$ cat src/rtl/text_update_sched_if.sv
// Bundle between the field updaters / VGA counter and the font character store.
// The requester side (master) drives requests, field bytes and V_ON; the scheduler (slave) drives the write port.
interface text_update_sched_if;
  logic        V_ON;
  logic [2:0]  req;
  logic [23:0] dat_fecha;
  logic [23:0] dat_hora;
  logic [23:0] dat_crono;
  logic [2:0]  ack;
  logic        busy;
  logic [7:0]  DIR_DATO;
  logic [3:0]  POSICION;
  logic        RD;

  modport master (
    output V_ON, req, dat_fecha, dat_hora, dat_crono,
    input  ack, busy, DIR_DATO, POSICION, RD
  );

  modport slave (
    input  V_ON, req, dat_fecha, dat_hora, dat_crono,
    output ack, busy, DIR_DATO, POSICION, RD
  );
endinterface

$ cat src/rtl/text_update_sched.sv
// Round-robin scheduler that copies 3-byte date/time/chrono fields into the text
// character store, issuing the byte writes only during vertical blanking.
//
// state   | meaning
// S_IDLE  | waiting for a request; the cycle right after a burst only clears busy
// S_WRITE | field latched; one byte written per edge while V_ON is low
module text_update_sched #(
  parameter logic [3:0] BASE_FECHA = 4'd0,
  parameter logic [3:0] BASE_HORA  = 4'd3,
  parameter logic [3:0] BASE_CRONO = 4'd6
) (
  input  logic              reloj,
  input  logic              resetM,
  text_update_sched_if.slave bus
);

  typedef enum logic {S_IDLE = 1'b0, S_WRITE = 1'b1} state_t;

  state_t      r_state;
  logic [1:0]  r_rr;
  logic [1:0]  r_gnt;
  logic [1:0]  r_idx;
  logic [23:0] r_buf;
  logic [3:0]  r_base;
  logic [2:0]  r_ack;
  logic        r_busy;
  logic        r_rd;
  logic [7:0]  r_dato;
  logic [3:0]  r_pos;

  logic [2:0]  w_rot;
  logic [1:0]  w_off;
  logic [2:0]  w_sum;
  logic [1:0]  w_gnt;
  logic        w_gnt_vld;
  logic [23:0] w_dat_sel;
  logic [3:0]  w_base_sel;
  logic [7:0]  w_byte;
  logic [1:0]  w_rr_next;

  // Rotate req so bit 0 is the requester currently holding highest priority.
  always_comb begin
    w_rot = bus.req;
    case (r_rr)
      2'd1:    w_rot = {bus.req[0], bus.req[2:1]};
      2'd2:    w_rot = {bus.req[1:0], bus.req[2]};
      default: w_rot = bus.req;
    endcase
  end

  always_comb begin
    w_off = 2'd2;
    if (w_rot[0])
      w_off = 2'd0;
    else if (w_rot[1])
      w_off = 2'd1;
  end

  assign w_gnt_vld = |bus.req;
  assign w_sum     = {1'b0, r_rr} + {1'b0, w_off};

  always_comb begin
    w_gnt = w_sum[1:0];
    if (w_sum >= 3'd3)
      w_gnt = 2'(w_sum - 3'd3);
  end

  always_comb begin
    w_dat_sel  = bus.dat_fecha;
    w_base_sel = BASE_FECHA;
    case (w_gnt)
      2'd1: begin
        w_dat_sel  = bus.dat_hora;
        w_base_sel = BASE_HORA;
      end
      2'd2: begin
        w_dat_sel  = bus.dat_crono;
        w_base_sel = BASE_CRONO;
      end
      default: begin
        w_dat_sel  = bus.dat_fecha;
        w_base_sel = BASE_FECHA;
      end
    endcase
  end

  always_comb begin
    w_byte = r_buf[7:0];
    case (r_idx)
      2'd0:    w_byte = r_buf[23:16];
      2'd1:    w_byte = r_buf[15:8];
      default: w_byte = r_buf[7:0];
    endcase
  end

  assign w_rr_next = (r_gnt == 2'd2) ? 2'd0 : r_gnt + 2'd1;

  always_ff @(posedge reloj or negedge resetM) begin
    if (!resetM) begin
      r_state <= S_IDLE;
      r_rr    <= 2'd0;
      r_gnt   <= 2'd0;
      r_idx   <= 2'd0;
      r_buf   <= 24'd0;
      r_base  <= 4'd0;
      r_ack   <= 3'd0;
      r_busy  <= 1'b0;
      r_rd    <= 1'b0;
      r_dato  <= 8'd0;
      r_pos   <= 4'd0;
    end else begin
      r_ack <= 3'd0;
      r_rd  <= 1'b0;
      if (r_state == S_IDLE) begin
        // busy still high here means the burst just ended; spend this edge dropping it.
        if (r_busy) begin
          r_busy <= 1'b0;
        end else if (w_gnt_vld) begin
          r_ack   <= 3'b001 << w_gnt;
          r_busy  <= 1'b1;
          r_buf   <= w_dat_sel;
          r_base  <= w_base_sel;
          r_gnt   <= w_gnt;
          r_idx   <= 2'd0;
          r_state <= S_WRITE;
        end
      end else begin
        if (!bus.V_ON) begin
          r_rd   <= 1'b1;
          r_dato <= w_byte;
          r_pos  <= r_base + {2'b00, r_idx};
          if (r_idx == 2'd2) begin
            r_idx   <= 2'd0;
            r_rr    <= w_rr_next;
            r_state <= S_IDLE;
          end else begin
            r_idx <= r_idx + 2'd1;
          end
        end
      end
    end
  end

  assign bus.ack      = r_ack;
  assign bus.busy     = r_busy;
  assign bus.RD       = r_rd;
  assign bus.DIR_DATO = r_dato;
  assign bus.POSICION = r_pos;

endmodule
$ cat src/flat_wrapper.sv
// flat-port wrapper written by rule: the top's interface ports become plain ports
module text_update_sched_flat 
#(
  parameter logic [3:0] BASE_FECHA = 4'd0,
  parameter logic [3:0] BASE_HORA  = 4'd3,
  parameter logic [3:0] BASE_CRONO = 4'd6
)
  (reloj, resetM, bus_V_ON, bus_req, bus_dat_fecha, bus_dat_hora, bus_dat_crono, bus_ack, bus_busy, bus_DIR_DATO, bus_POSICION, bus_RD);
  text_update_sched_if bus_i ();
  input  logic reloj;
  input  logic resetM;
  input wire logic [$bits(bus_i.V_ON)-1:0] bus_V_ON;
  input wire logic [$bits(bus_i.req)-1:0] bus_req;
  input wire logic [$bits(bus_i.dat_fecha)-1:0] bus_dat_fecha;
  input wire logic [$bits(bus_i.dat_hora)-1:0] bus_dat_hora;
  input wire logic [$bits(bus_i.dat_crono)-1:0] bus_dat_crono;
  output wire logic [$bits(bus_i.ack)-1:0] bus_ack;
  output wire logic [$bits(bus_i.busy)-1:0] bus_busy;
  output wire logic [$bits(bus_i.DIR_DATO)-1:0] bus_DIR_DATO;
  output wire logic [$bits(bus_i.POSICION)-1:0] bus_POSICION;
  output wire logic [$bits(bus_i.RD)-1:0] bus_RD;
  assign bus_i.V_ON = bus_V_ON;
  assign bus_i.req = bus_req;
  assign bus_i.dat_fecha = bus_dat_fecha;
  assign bus_i.dat_hora = bus_dat_hora;
  assign bus_i.dat_crono = bus_dat_crono;
  assign bus_ack = bus_i.ack;
  assign bus_busy = bus_i.busy;
  assign bus_DIR_DATO = bus_i.DIR_DATO;
  assign bus_POSICION = bus_i.POSICION;
  assign bus_RD = bus_i.RD;
  text_update_sched #(.BASE_FECHA(BASE_FECHA), .BASE_HORA(BASE_HORA), .BASE_CRONO(BASE_CRONO)) u_core (.reloj(reloj), .resetM(resetM), .bus(bus_i));
endmodule
$ cat config.mk
export PLATFORM = ihp-sg13g2
export DESIGN_NAME = text_update_sched_flat
export DESIGN_NICKNAME = d
export VERILOG_FILES = /design/src/rtl/text_update_sched_if.sv /design/src/rtl/text_update_sched.sv /design/src/flat_wrapper.sv
export SDC_FILE = /design/constraint.sdc
export NUM_CORES = 1
export LEC_CHECK = 0
export ABC_AREA = 1
export BUFFER_PORTS_ARGS = -buffer_cell sg13g2_buf_2
export CAP_MARGIN = 5
export CELL_PAD_IN_SITES_DETAIL_PLACEMENT = 0
export CELL_PAD_IN_SITES_GLOBAL_PLACEMENT = 2
export CORE_ASPECT_RATIO = 0.8
export CORE_MARGIN = 24
export CORE_UTILIZATION = 25
export DETAILED_ROUTE_END_ITERATION = 8
export PLACE_DENSITY = 0.64
export SLEW_MARGIN = 10
export SYNTH_ARGS = -nofsm -noshare
export SYNTH_HDL_FRONTEND = slang
export SYNTH_SLANG_ARGS = --single-unit
$ cat constraint.sdc
create_clock -name reloj -period 1.1 [get_ports reloj]
set_input_delay 0.11 -clock reloj [delete_from_list [all_inputs] [get_ports reloj]]
set_output_delay 0.11 -clock reloj [all_outputs]
set_load 0.005 [all_outputs]
After elaboration in Yosys (flattened, before gate mapping)
Index checks and enable logic that the tools add are counted.
- RAM bits: 0
- bits in registers: 52
- memory bits (read-only): 0
- latch bits: 0
- output and inout bits: 17
- memories kept: 0
- logic and storage cells: 60
- equal/unequal tests: 9
- $lt $le $gt $ge: 1
- reduce and logical (&&, ||, !) cells: 7
- bitwise logic cells: 3
- shift-type cells: 1
- multiply operators: 0
- add/subtract/negate cells: 5
- div/mod/pow operators: 0
- multiplexer cells: 23
- operators by type and width (cell ; count):
    one-hot mux 24 bit (2 select lines) ; 1
    two-way mux 2 bit ; 9
    one-hot mux 8 bit (2 select lines) ; 1
    two-way mux 3 bit ; 3
    AND reduction 3 bit ; 3
    == test 2 bit, second input constant ; 4
    two-way mux 1 bit ; 7
    == test 2 x 1 -> 1 bit, second input constant ; 3
    one-hot mux 3 bit (2 select lines) ; 1
    adder 2 x 1 -> 2 bit, second input constant ; 2
    adder 4 x 2 -> 4 bit ; 1
    one-hot mux 2 bit (2 select lines) ; 1
    adder 2 x 2 -> 3 bit ; 1
    greater-or-equal comparator 3 x 2 -> 1 bit, second input constant ; 1
    inverter 1 bit ; 3
    OR reduction 3 bit ; 1
    << shifter 1 x 2 -> 3 bit, first input constant ; 1
    zero test 2 bit ; 1
    inequality test 2 x 1 -> 1 bit, second input constant ; 1
    inequality test 2 bit, second input constant ; 1
    AND reduction 2 bit ; 1
    nonzero test 2 bit ; 1
    subtractor 2 bit, second input constant ; 1

Depth between registers and ports, before layout
Gate-level depths: netlist (run 1).
- word-level depth: 11
- gate-level depth with buffers: 11
- depth with buffers taken out: 10

Least setup slack after synthesis (run 1)
OpenSTA, ideal clock, no wires.
- path type: flip-flop to flip-flop
- start: register u_core.r_rr[0]
- end: register u_core.r_buf[10]
- arrival time: 0.897 ns
- setup slack: 0.077 ns
- cell stages (with the launch flop): 12
- period minus slack after synthesis: 1.023 ns
- library setup time: 0.125 ns
- cells stage by stage: dfrbpq_1 -> inv_8 -> nand2_2 -> nand2_2 -> nand2_2 -> nand2_2 -> nand3_1 -> buf_8 -> nand2_2 -> buf_8 -> nand3_1 -> nand3_1
- longest elaborated chain between the ends: 9
- elaborated cells between the ends (all ways): 12
- RTL lines (element ; line ; RTL):
    start: declaration ; text_update_sched.sv:20 ; logic [1:0] r_rr;
    start signal: assignment ; text_update_sched.sv:134 ; r_rr <= w_rr_next;
    == test 2 bit or == test 2 x 1 -> 1 bit (tied branches) ; text_update_sched.sv:44 ; case (r_rr)
    one-hot mux 2 bit (2 select lines) ; text_update_sched.sv:44 ;
    two-way mux 2 bit ; text_update_sched.sv:55 ; else if (w_rot[1])
    two-way mux 2 bit ; text_update_sched.sv:53 ; if (w_rot[0])
    adder 2 x 2 -> 3 bit * ; text_update_sched.sv:60 ; assign w_sum = {1'b0, r_rr} + {1'b0, w_off};
    greater-or-equal comparator 3 x 2 -> 1 bit or subtractor 2 bit (tied branches) ; text_update_sched.sv:64, text_update_sched.sv:65 ;
    two-way mux 2 bit * ; text_update_sched.sv:64 ; if (w_sum >= 3'd3)
    == test 2 bit or == test 2 x 1 -> 1 bit (tied branches) ; text_update_sched.sv:71 ; case (w_gnt)
    one-hot mux 24 bit (2 select lines) * ; text_update_sched.sv:71 ;
    end signal: assignment ; text_update_sched.sv:121 ; r_buf <= w_dat_sel;
    end: declaration ; text_update_sched.sv:23 ; logic [23:0] r_buf;
Every way passes the cells marked *; elsewhere a longest branch is shown, timed or not.
A chain may end at the register's enable or synchronous reset.

Final worst setup path (run 1)
- start: register u_core.r_rr[0]
- end: register u_core.r_buf[20]
Same word-level chain as after synthesis.

==> out/results.ini, run 1 <==
[timing]
tightest_slew_ns = 0.242
relSlewSlack_pct = 90.4
setup_tns_ns = 0
hold_viol = 0
drv_fanout = 0
setup_violations = 0
rsz0062_at_grt = true
post-route-period-util_pct = 99.8
clock_skew_ns = 0.00404
fmax_mhz = 911
maxSlewViolCount = 0
timing.final.ws_setup_ns = 0.00182
min_period_ns = 1.10

[synthesis]
yosysWarnings = 1
synthTopCellsByArea = dfrbpq_1 (53%), nand3_1 (11%), a22oi_1 (9.6%), nand4_1 (5.8%), inv_1 (3.2%)
ys_seq_area_share_pct = 53.0
synth_cell_types = 25
synth_top_cell_area_share_pct = 53.0
synth_area_sq_um = 4530
yosysTopAreaCell = dfrbpq_1
avgSynthCellArea_sq_um = 16.6
synth_nets = 351
netlist_instances = 273
ys_ff_latch = 49

[floorplanning]
start_util_pct = 25.7
die_x_microns = 198
die_h_microns = 168
core_sq_um = 17600
die_area_sq_um = 33400
taps = 0
rows = 31
io_pins = 95

[cts]
cts_tree = done
clk_pin_slew_worst_paths_ns = 0.03
cts_sinks = 49
cts_max_level = 3
cts_buffers = 9
cts_root_buf = buf_8
clock_latency_ns = 0.18
cts_hold_buf = 0
cts_max_path_buffers = 2

[run]
drv_cap = 0

[route]
drtPass1Iterations = 4
ant_nets = 0
drc_errors = 0
vias_per_cell = 5.91
post_drt_wl_per_cell_microns = 31.2
drtIter0Drc = 110
wirelength_microns = 13500
vias = 2547

[power_and_ir_drop]
power_density_nw_per_um2 = 1220
p_leak_nw = 742
peakVddDrop_mv = 24.1
total_power_w = 0.00761

[worst_setup_path]
required_ns = 1.16
path_max_fanout = 8
slowest_stage = dfrbpq_2
max_stage_delay_ns = 0.20
crit_chain = inv_8 -> nand2_2 -> nand2_2 -> nand2_2 -> nand2_2 -> buf_1 -> nand2_2 -> nor2_2 -> buf_8 -> buf_4 -> a22oi_1 -> nand3_1
end_kind = register
critPathArrivalTime_ns = 1.16
crit_type = register to register
rr_worst_depth = 12
r2r_setup_slack_ns = 0.002
crit_path_frequent_cell = nand2_2
timing.rr.end = u_core.r_buf[20]
startpoint_type = register
startpoint = u_core.r_rr[0]
timing.rr.start = u_core.r_rr[0]

[place]
place_area_sq_um = 5900
numPlacedInstances = 409
portBuffers = 94
gp_congestion = 0.510
hpwlAfterDp_microns = 11100
post-place-ws_ns = -0.0499

[worst_hold_path]
whs_path_depth = 3
min_from = bus_dat_fecha[5]
min_path_type = primary input to register
hold_end = u_core.r_buf[5]

[global_routing]
overflow = 0
grt_pass1_wl_microns = 20000
first_global_vias = 2925
grt_max_degree = 9
antenna_found_initial = 0
grt_usage_pct = 5.46

[final_layout]
postLayoutCellArea_sq_um = 6260
antennaDiodeCount = 0
final.fill_count = 1186
nNetsFinal = 504
syn_to_final_growth_pct = 38.2
stdcell_count = 431
drive_gt1_share_pct = 34.3

[outcome]
outcome = finished clean

-- kinds of logic (layout without fill, tap and decap cells) --
family,count (synthesis),in the layout,share of synthesized area [%]
flip-flops,49,49,53.0
AO/OA/AOI/OAI,62,62,14.4
AND/OR/NAND/NOR,111,111,23.2
buffers and inverters,49,207,8.70
XOR/XNOR,2,2,0.641
-- critical path: cells and delay by family, from the launching register on --
family,cells,cell delay (ns)
AOI/OAI and AO/OA,1,0.06
buffers and inverters,4,0.34
DFF,1,0.20
and+or+nand+nor,7,0.37
-- area by class of cell --
class                   instances  area, sq um  share of cell area, %
clock buffers                   9          212                   3.39
clock inverters                 7         38.1                  0.609
inverters                      29          172                   2.75
multi-input cells             175         1730                   27.7
flip-flops and latches         49         2400                   38.4
repair buffers                162         1700                   27.1
-- synthesized netlist by cell type, drive strengths merged --
master   n
a221oi   2
dfrbpq  49
a22oi   40
inv     29
a21o     1
nand4   24
and2     2
o21ai    6
nand3b   1
a21oi   13
nor3     1
buf     20
nor2     6
nand3   56
nor2b    1
nand2   20
xor2     2
-- where the power goes --
part / internal, W / switching [W]
clock network: 0.000622 / 0.000476
registers: 0.00352 / 0.000330
logic: 0.00133 / 0.00133
total: 0.00548 / 0.00213
-- state kept, by name, summed over array words and instances (netlist names) --
register / flops
u_core.r_buf: 24
u_core.bus.DIR_DATO: 8
u_core.bus.POSICION: 4
u_core.bus.ack: 3
u_core.r_gnt: 2
u_core.r_idx: 2
u_core.r_rr: 2
u_core.bus.RD: 1
u_core.bus.busy: 1
u_core.r_base: 1
u_core.r_state: 1
-- metrics by stage --
step                hold WS (ns)  util [%]
floorplan                  0.190         -
global placement           0.286      33.5
detailed placement         0.290      33.5
CTS                        0.109      35.3
global route               0.112      35.6
finish                     0.123      35.6
-- worst max path at each step --
| stage | endpoint | depth (start not counted) |
|---|---|---|
| 4_1_cts | u_core.r_buf[6] | 12 |
| 6_report | u_core.r_buf[20] | 12 |
| 2_1_floorplan | u_core.r_buf[10] | 11 |
| 3_3_place_gp | u_core.r_buf[1] | 10 |
| 5_1_grt | u_core.r_buf[12] | 11 |
| 3_5_place_dp | u_core.r_buf[1] | 9 |
-- layer usage --
layer / wire length (microns) / up-vias / share of wire, % / global-route usage, %
Metal1: - / 1348 / - / -
Metal2: 6450 / 1178 / 48 / 11.6
Metal3: 6930 / 21 / 51 / 10.2
Metal4: 91 / 0 / 0.68 / 0.119
Metal5: 0 / - / 0 / 0
-- repair_timing --
| action | 4_1_cts | 5_1_grt |
|---|---|---|
| pin swaps | 1 | 1 |
| gates resized for setup | 6 | 3 |
| setup buffers | 3 | 3 |
| hold endpoints to repair | 0 | 0 |
| setup endpoints to repair | 17 | 27 |
-- cell usage in the layout, fill, tap and decap left out, drive strengths merged --
master | netlist | final
nand2 | 20 | 20
a21oi | 13 | 13
a21o | 1 | 1
nor2b | 1 | 1
and2 | 2 | 2
nor3 | 1 | 1
xor2 | 2 | 2
nor2 | 6 | 6
inv | 29 | 36
nand4 | 24 | 24
nand3 | 56 | 56
nand3b | 1 | 1
a22oi | 40 | 40
dfrbpq | 49 | 49
a221oi | 2 | 2
o21ai | 6 | 6
buf | 20 | 171
Power figures use the tool's default switching activity.
==> run 2, diff against run 1 <==
BUFFER_PORTS_ARGS = default   (was -buffer_cell sg13g2_buf_2)
CORE_ASPECT_RATIO = default   (was 0.8)
DONT_BUFFER_PORTS = 1   (was default)
PLACE_DENSITY = 0.54   (was 0.64)
==> run 2 against run 1 <==
Effect of this change: the flow now finishes with violations (setup timing); first-iteration DRC count increased by 33%; setup slack got worse by 0.016 ns; maximum frequency decreased by 1.5%; design area increased by 3.9%; combinational power increased by 7.5%; critical path depth decreased by 1; total power decreased by 1.4%; critical endpoint unchanged.
==> out/results.ini, run 2 (same netlist as run 1, synthesis figures left out) <==
[global_routing]
grt_max_degree = 18  ; +9
antenna_found_initial = 0  ; unchanged
overflow = 0  ; unchanged
grt_usage_pct = 5.73  ; +0.27 points
first_global_vias = 2658  ; -9.1%
grt_pass1_wl_microns = 20400  ; +2.0%

[run]
drv_cap = 0  ; unchanged

[cts]
cts_sinks = 49  ; unchanged
cts_max_path_buffers = 2  ; unchanged
cts_root_buf = buf_4
cts_tree = done
cts_buffers = 9  ; unchanged
clock_latency_ns = 0.24  ; +0.06 ns
cts_max_level = 3  ; unchanged
clk_pin_slew_worst_paths_ns = 0.05  ; +0.02 ns

[outcome]
violations = setup timing
outcome = finished with violations

[timing]
tightest_slew_ns = 0.266  ; +0.0245 ns
clock_skew_ns = 0.00462  ; +0.000581 ns
fmax_mhz = 897  ; -1.5%
hold_viol = 0  ; unchanged
timing.final.ws_setup_ns = -0.0144  ; -0.0162 ns
setup_violations = 3  ; +3
hold_slack_ns = 0.0148  ; -0.108 ns
maxSlewViolCount = 0  ; unchanged
relSlewSlack_pct = 89.4  ; -0.98 points
min_period_ns = 1.11  ; +0.0162 ns
rsz0062_at_grt = true
drv_fanout = 0  ; unchanged
setup_tns_ns = -0.0283  ; -0.0283 ns
post-route-period-util_pct = 101  ; +1.5 points

[worst_setup_path]
crit_chain = inv_8 -> nand2_2 -> nand2_2 -> nand2_2 -> nand2_2 -> nand3_1 -> buf_4 -> buf_4 -> buf_8 -> nand4_1 -> nand3_1
path_max_fanout = 7  ; -1
required_ns = 1.22  ; +0.06 ns
max_stage_delay_ns = 0.22  ; +0.02 ns
path_buf_inv = 4  ; unchanged
startpoint_type = register
cpLargestDelayFamily = simple AND/OR/NAND/NOR gates
slowest_stage = dfrbpq_2
crit_path_frequent_cell = nand2_2
crit_type = register to register
critPathArrivalTime_ns = 1.23  ; +0.07 ns
end_kind = register

[power_and_ir_drop]
p_leak_nw = 722  ; -2.8%
peakVddDrop_mv = 14.4  ; -40%
total_power_w = 0.00750  ; -1.4%
power_density_nw_per_um2 = 1150  ; -5.1%

[floorplanning]
start_util_pct = 26.2  ; +0.49 points
die_x_microns = 183  ; -8.0%
io_pins = 95  ; unchanged
taps = 0  ; unchanged
die_area_sq_um = 33300  ; -0.24%
rows = 34  ; +9.7%
core_sq_um = 17300  ; -1.9%
die_h_microns = 183  ; +8.4%

[final_layout]
antennaDiodeCount = 0  ; unchanged
nNetsFinal = 470  ; -6.7%
final_cell_mix = dlygate4sd3_1 (64), nand3_1 (56), dfrbpq_1 (47), a22oi_1 (40), inv_1 (34)
utilization_pct = 37.7  ; +2.1 points
mostFrequentLayoutCell = dlygate4sd3_1
largest_reg_flops = 24  ; unchanged
largest-register = u_core.r_buf
syn_to_final_growth_pct = 43.6
drive_gt1_share_pct = 15.9  ; -18 points

[route]
wirelength_microns = 14200  ; +5.7%
post_drt_wl_per_cell_microns = 35.9  ; +15%
wl_metal2_microns = 7380  ; +14%
vias = 2476  ; -2.8%
wl_metal4_microns = 283  ; +210%
drtIter0Drc = 146  ; +33%
vias_per_cell = 6.24  ; +5.5%
metal3RoutedLength_microns = 6570  ; -5.1%
drtPass1Iterations = 4  ; unchanged
ant_nets = 0  ; unchanged
drc_errors = 0  ; unchanged

[place]
portBuffers = 0  ; -100%
gp_congestion = 0.531  ; +4.0%
hpwlAfterDp_microns = 10700  ; -3.1%

[worst_hold_path]
min_path_type = primary input to register

[run 2: cell types whose count changed in the layout (fill, tap and decap cells not counted)]
cell / before / now
dlygate4sd3_1: 0 / 64
nand2_1: 13 / 11
buf_8: 26 / 19
buf_1: 39 / 29
nand2_2: 7 / 9
buf_16: 1 / 4
and2_1: 2 / 1
buf_4: 3 / 13
buf_2: 102 / 8
and2_2: 0 / 1
[run 2: repair_timing]
action                                  4_1_cts  5_1_grt
pin swaps                                     2       21
setup buffers                                 2        8
resized for setup                             8       23
hold buffers                                 54       10
endpoints found under the hold margin        41        9
endpoints found under the setup margin       23       27
[run 2: final timing paths]
| kind | slack (ns) | to | from | cells after the start |
|---|---|---|---|---|
| max | -0.01 | u_core.r_buf[20] | u_core.r_rr[0] | 11 |
| min reg2reg | 0.31 | u_core.bus.POSICION[0] | u_core.bus.POSICION[0] | 2 |
| max in group asynchronous | 0.05 | u_core.r_buf[20] | resetM | 3 |
| max reg2reg | -0.01 | u_core.r_buf[20] | u_core.r_rr[0] | 11 |
| min in group asynchronous | 0.44 | u_core.r_buf[19] | resetM | 1 |
| min | 0.01 | u_core.r_buf[21] | bus_dat_crono[21] | 2 |
[run 2: area by class of cell]
cell class / instances / area [sq um]
fillers: 1101 / 10800
flip-flops and latches: 49 / 2400
repair buffers: 128 / 2020
multi-input cells: 175 / 1740
inverters: 29 / 172
clock buffers: 9 / 131
clock inverters: 7 / 38.1
[run 2: routing by layer]
| metal | global-route usage [%] | part of all wire, % |
|---|---|---|
| Metal5 | 0 | 0.0070 |
| Metal2 | 13.5 | 52 |
| Metal3 | 9.77 | 46 |
| Metal4 | 0 | 2.0 |
[run 2: power breakdown]
part | internal, W | total, W | switching [W]
Clock | 0.000321 | 0.000742 | 0.000420
Combinational | 0.00156 | 0.00286 | 0.00130
Sequential | 0.00351 | 0.00390 | 0.000388
Total | 0.00539 | 0.00750 | 0.00211
[run 2: through the flow]
step	setup WS (ns)	instances	instance area (sq um)
final	-0.0144	397	6500
after global routing	-0.0915	397	6500
after CTS	0.00314	374	6030
after detailed placement	-0.0723	303	4920
after global placement	-0.0582	303	4920
after floorplan	0.0773	273	4530
[run 2: worst reg2reg max path: cells and delay by family, from the launching register on]
| family | cells | stage delay (ns) |
|---|---|---|
| simple gates | 7 | 0.44 |
| buf+inv | 4 | 0.33 |
| flops | 1 | 0.22 |
==> run 3, diff against run 2 <==
REMOVE_ABC_BUFFERS = 1   (was default)
==> run 3 against run 2 <==
Effect of this change: die area is the same; sequential power barely moved; setup slack got worse by 0.0061 ns; non-clock buffer count decreased by 17; highest routed layer is now Metal4; global-route usage decreased by 0.41 points; clock power shrank 0.5%; the flow finishes with violations (fanout limit, setup timing); cell count fell by 4.3%; combinational power decreased by 6%; via count shrank 2.5%; design area fell by 4.5%; largest cell class unchanged.
==> out/results.ini, run 3 (same netlist as run 1, synthesis figures left out) <==
[floorplanning]
die_area_sq_um = 33300  ; unchanged
die_x_microns = 183  ; unchanged
start_util_pct = 26.2  ; unchanged
io_pins = 95  ; unchanged
die_h_microns = 183  ; unchanged
taps = 0  ; unchanged
core_sq_um = 17300  ; unchanged
rows = 34  ; unchanged

[worst_setup_path]
required_ns = 1.22  ; about the same
crit_type = register to register
path_max_fanout = 5  ; -2
end_kind = register
critPathArrivalTime_ns = 1.24  ; about the same
startpoint_type = register

[global_routing]
first_global_vias = 2539  ; -4.5%
grt_usage_pct = 5.32  ; -0.41 points
grt_max_degree = 50  ; +32
antenna_found_initial = 0  ; unchanged
grt_pass1_wl_microns = 19100  ; -6.7%
overflow = 0  ; unchanged

[final_layout]
seqCellArea_sq_um = 2400  ; unchanged
syn_to_final_growth_pct = 37.1
final.fill_count = 1140  ; +3.5%
postLayoutCellArea_sq_um = 6210  ; -4.5%
stdcell_count = 380  ; -4.3%
nNetsFinal = 453  ; -3.6%
largest_reg_flops = 24  ; unchanged
multi_input_area_sq_um = 1750  ; +0.42%
largest-register = u_core.r_buf
mostFrequentLayoutCell = nand3_1
drive_gt1_share_pct = 18.4  ; +2.6 points
antennaDiodeCount = 0  ; unchanged
final_cell_mix = nand3_1 (56), dlygate4sd3_1 (48), dfrbpq_1 (47), a22oi_1 (40), inv_1 (33)

[timing]
rsz0062_at_grt = true
relSlewSlack_pct = 81.4  ; -8.0 points
timing.final.ws_setup_ns = -0.0204  ; -0.00606 ns
drv_fanout = 3  ; +3
clock_skew_ns = 0.00571  ; +0.00109 ns
min_period_ns = 1.12  ; +0.00606 ns
hold_viol = 0  ; unchanged
fmax_mhz = 893  ; -0.54%
setup_violations = 3  ; unchanged
hold_slack_ns = 0.00478  ; -0.00999 ns
post-route-period-util_pct = 102  ; +0.55 points
tightest_slew_ns = 0.467  ; +0.201 ns
maxSlewViolCount = 0  ; unchanged

[route]
ant_nets = 0  ; unchanged
vias = 2414  ; -2.5%
drc_errors = 0  ; unchanged
wirelength_microns = 13700  ; -3.6%
drtPass1Iterations = 4  ; unchanged
post_drt_wl_per_cell_microns = 36.1  ; +0.71%
drtIter0Drc = 108  ; -26%
vias_per_cell = 6.35  ; +1.9%

[outcome]
violations = fanout limit, setup timing
outcome = finished with violations

[cts]
cts_max_path_buffers = 2  ; unchanged
clk_pin_slew_worst_paths_ns = 0.05  ; about the same
cts_max_level = 3  ; unchanged
cts_buffers = 9  ; unchanged
cts_sinks = 49  ; unchanged
clock_latency_ns = 0.24  ; about the same
cts_tree = done
cts_root_buf = buf_4

[run]
drv_cap = 0  ; unchanged

[place]
place_area_sq_um = 4900  ; -0.48%
gp_congestion = 0.533  ; +0.43%
numPlacedInstances = 301  ; -0.66%
portBuffers = 0  ; unchanged
hpwlAfterDp_microns = 10300  ; -3.8%

[power_and_ir_drop]
p_leak_nw = 731  ; +1.3%
peakVddDrop_mv = 13.6  ; -5.6%
power_density_nw_per_um2 = 1180  ; +2.1%

[worst_hold_path]
min_path_type = primary input to register

[run 3: final cells by class]
cell class                      count  share of cell area [%]
Clock buffer                        9                    2.10
Clock inverter                      7                   0.613
Inverter                           29                    2.86
Multi-Input combinational cell    175                    28.2
Sequential cell                    49                    38.7
Timing Repair Buffer              111                    27.5
[run 3: path summary, 6_finish.rpt]
kind | from | endpoint | slack, ns | cells past startpoint
min reg2reg | u_core.r_buf[14] | u_core.bus.DIR_DATO[6] | 0.31 | 2
min | bus_dat_crono[20] | u_core.r_buf[20] | 0.005 | 2
min in group asynchronous | resetM | u_core.r_buf[11] | 0.35 | 1
max reg2reg | u_core.r_rr[0] | u_core.r_buf[16] | -0.02 | 12
max in group asynchronous | resetM | u_core.bus.DIR_DATO[4] | 0.30 | 1
max | u_core.r_rr[0] | u_core.r_buf[16] | -0.02 | 12
[run 3: where the power goes]
group	switching [W]	total [W]	internal, W
sequential	0.000369	0.00388	0.00351
combinational	0.00128	0.00270	0.00142
clock	0.000416	0.000738	0.000321
total	0.00206	0.00731	0.00525
[run 3: metal layers]
| metal | up-vias | global-route usage, % | routed length (microns) |
|---|---|---|---|
| Metal1 | 1244 | - | - |
| Metal2 | 1139 | 12.5 | 7110 |
| Metal3 | 31 | 9.12 | 6480 |
| Metal4 | 0 | 0 | 136 |
| Metal5 | - | 0 | 0 |
[run 3: repair_timing]
action                                  4_1_cts  5_1_grt
pin swaps                                     3       18
gates resized for setup                       7       26
hold buffers                                 30       18
endpoints found under the hold margin        23       16
endpoints found under the setup margin       26       29
setup buffers                                10        8
[run 3: worst max-delay path, cell delays in order, from the launching register on]
cell	delay (ns)
dfrbpq_2	0.21
inv_8	0.03
nand3_1	0.08
nand2_2	0.05
nand2_2	0.07
nand3_1	0.05
buf_4	0.11
nand2_2	0.07
buf_8	0.09
buf_1	0.07
buf_1	0.07
nand3_1	0.04
nand3_1	0.06
[run 3: through the flow]
| stage | TNS (ns) | setup WS, ns | utilization [%] | total power [W] |
|---|---|---|---|---|
| 5_1_grt | -1.79 | -0.111 | 36.0 | 0.00780 |
| 3_3_place_gp | -1.02 | -0.0658 | 28.4 | 0.00608 |
| 2_1_floorplan | -20.32 | -0.710 | - | 0.00492 |
| 6_report | -0.0425 | -0.0204 | 36.0 | 0.00731 |
| 3_5_place_dp | -0.951 | -0.0665 | 28.4 | 0.00608 |
| 4_1_cts | -0.275 | -0.0460 | 32.9 | 0.00702 |
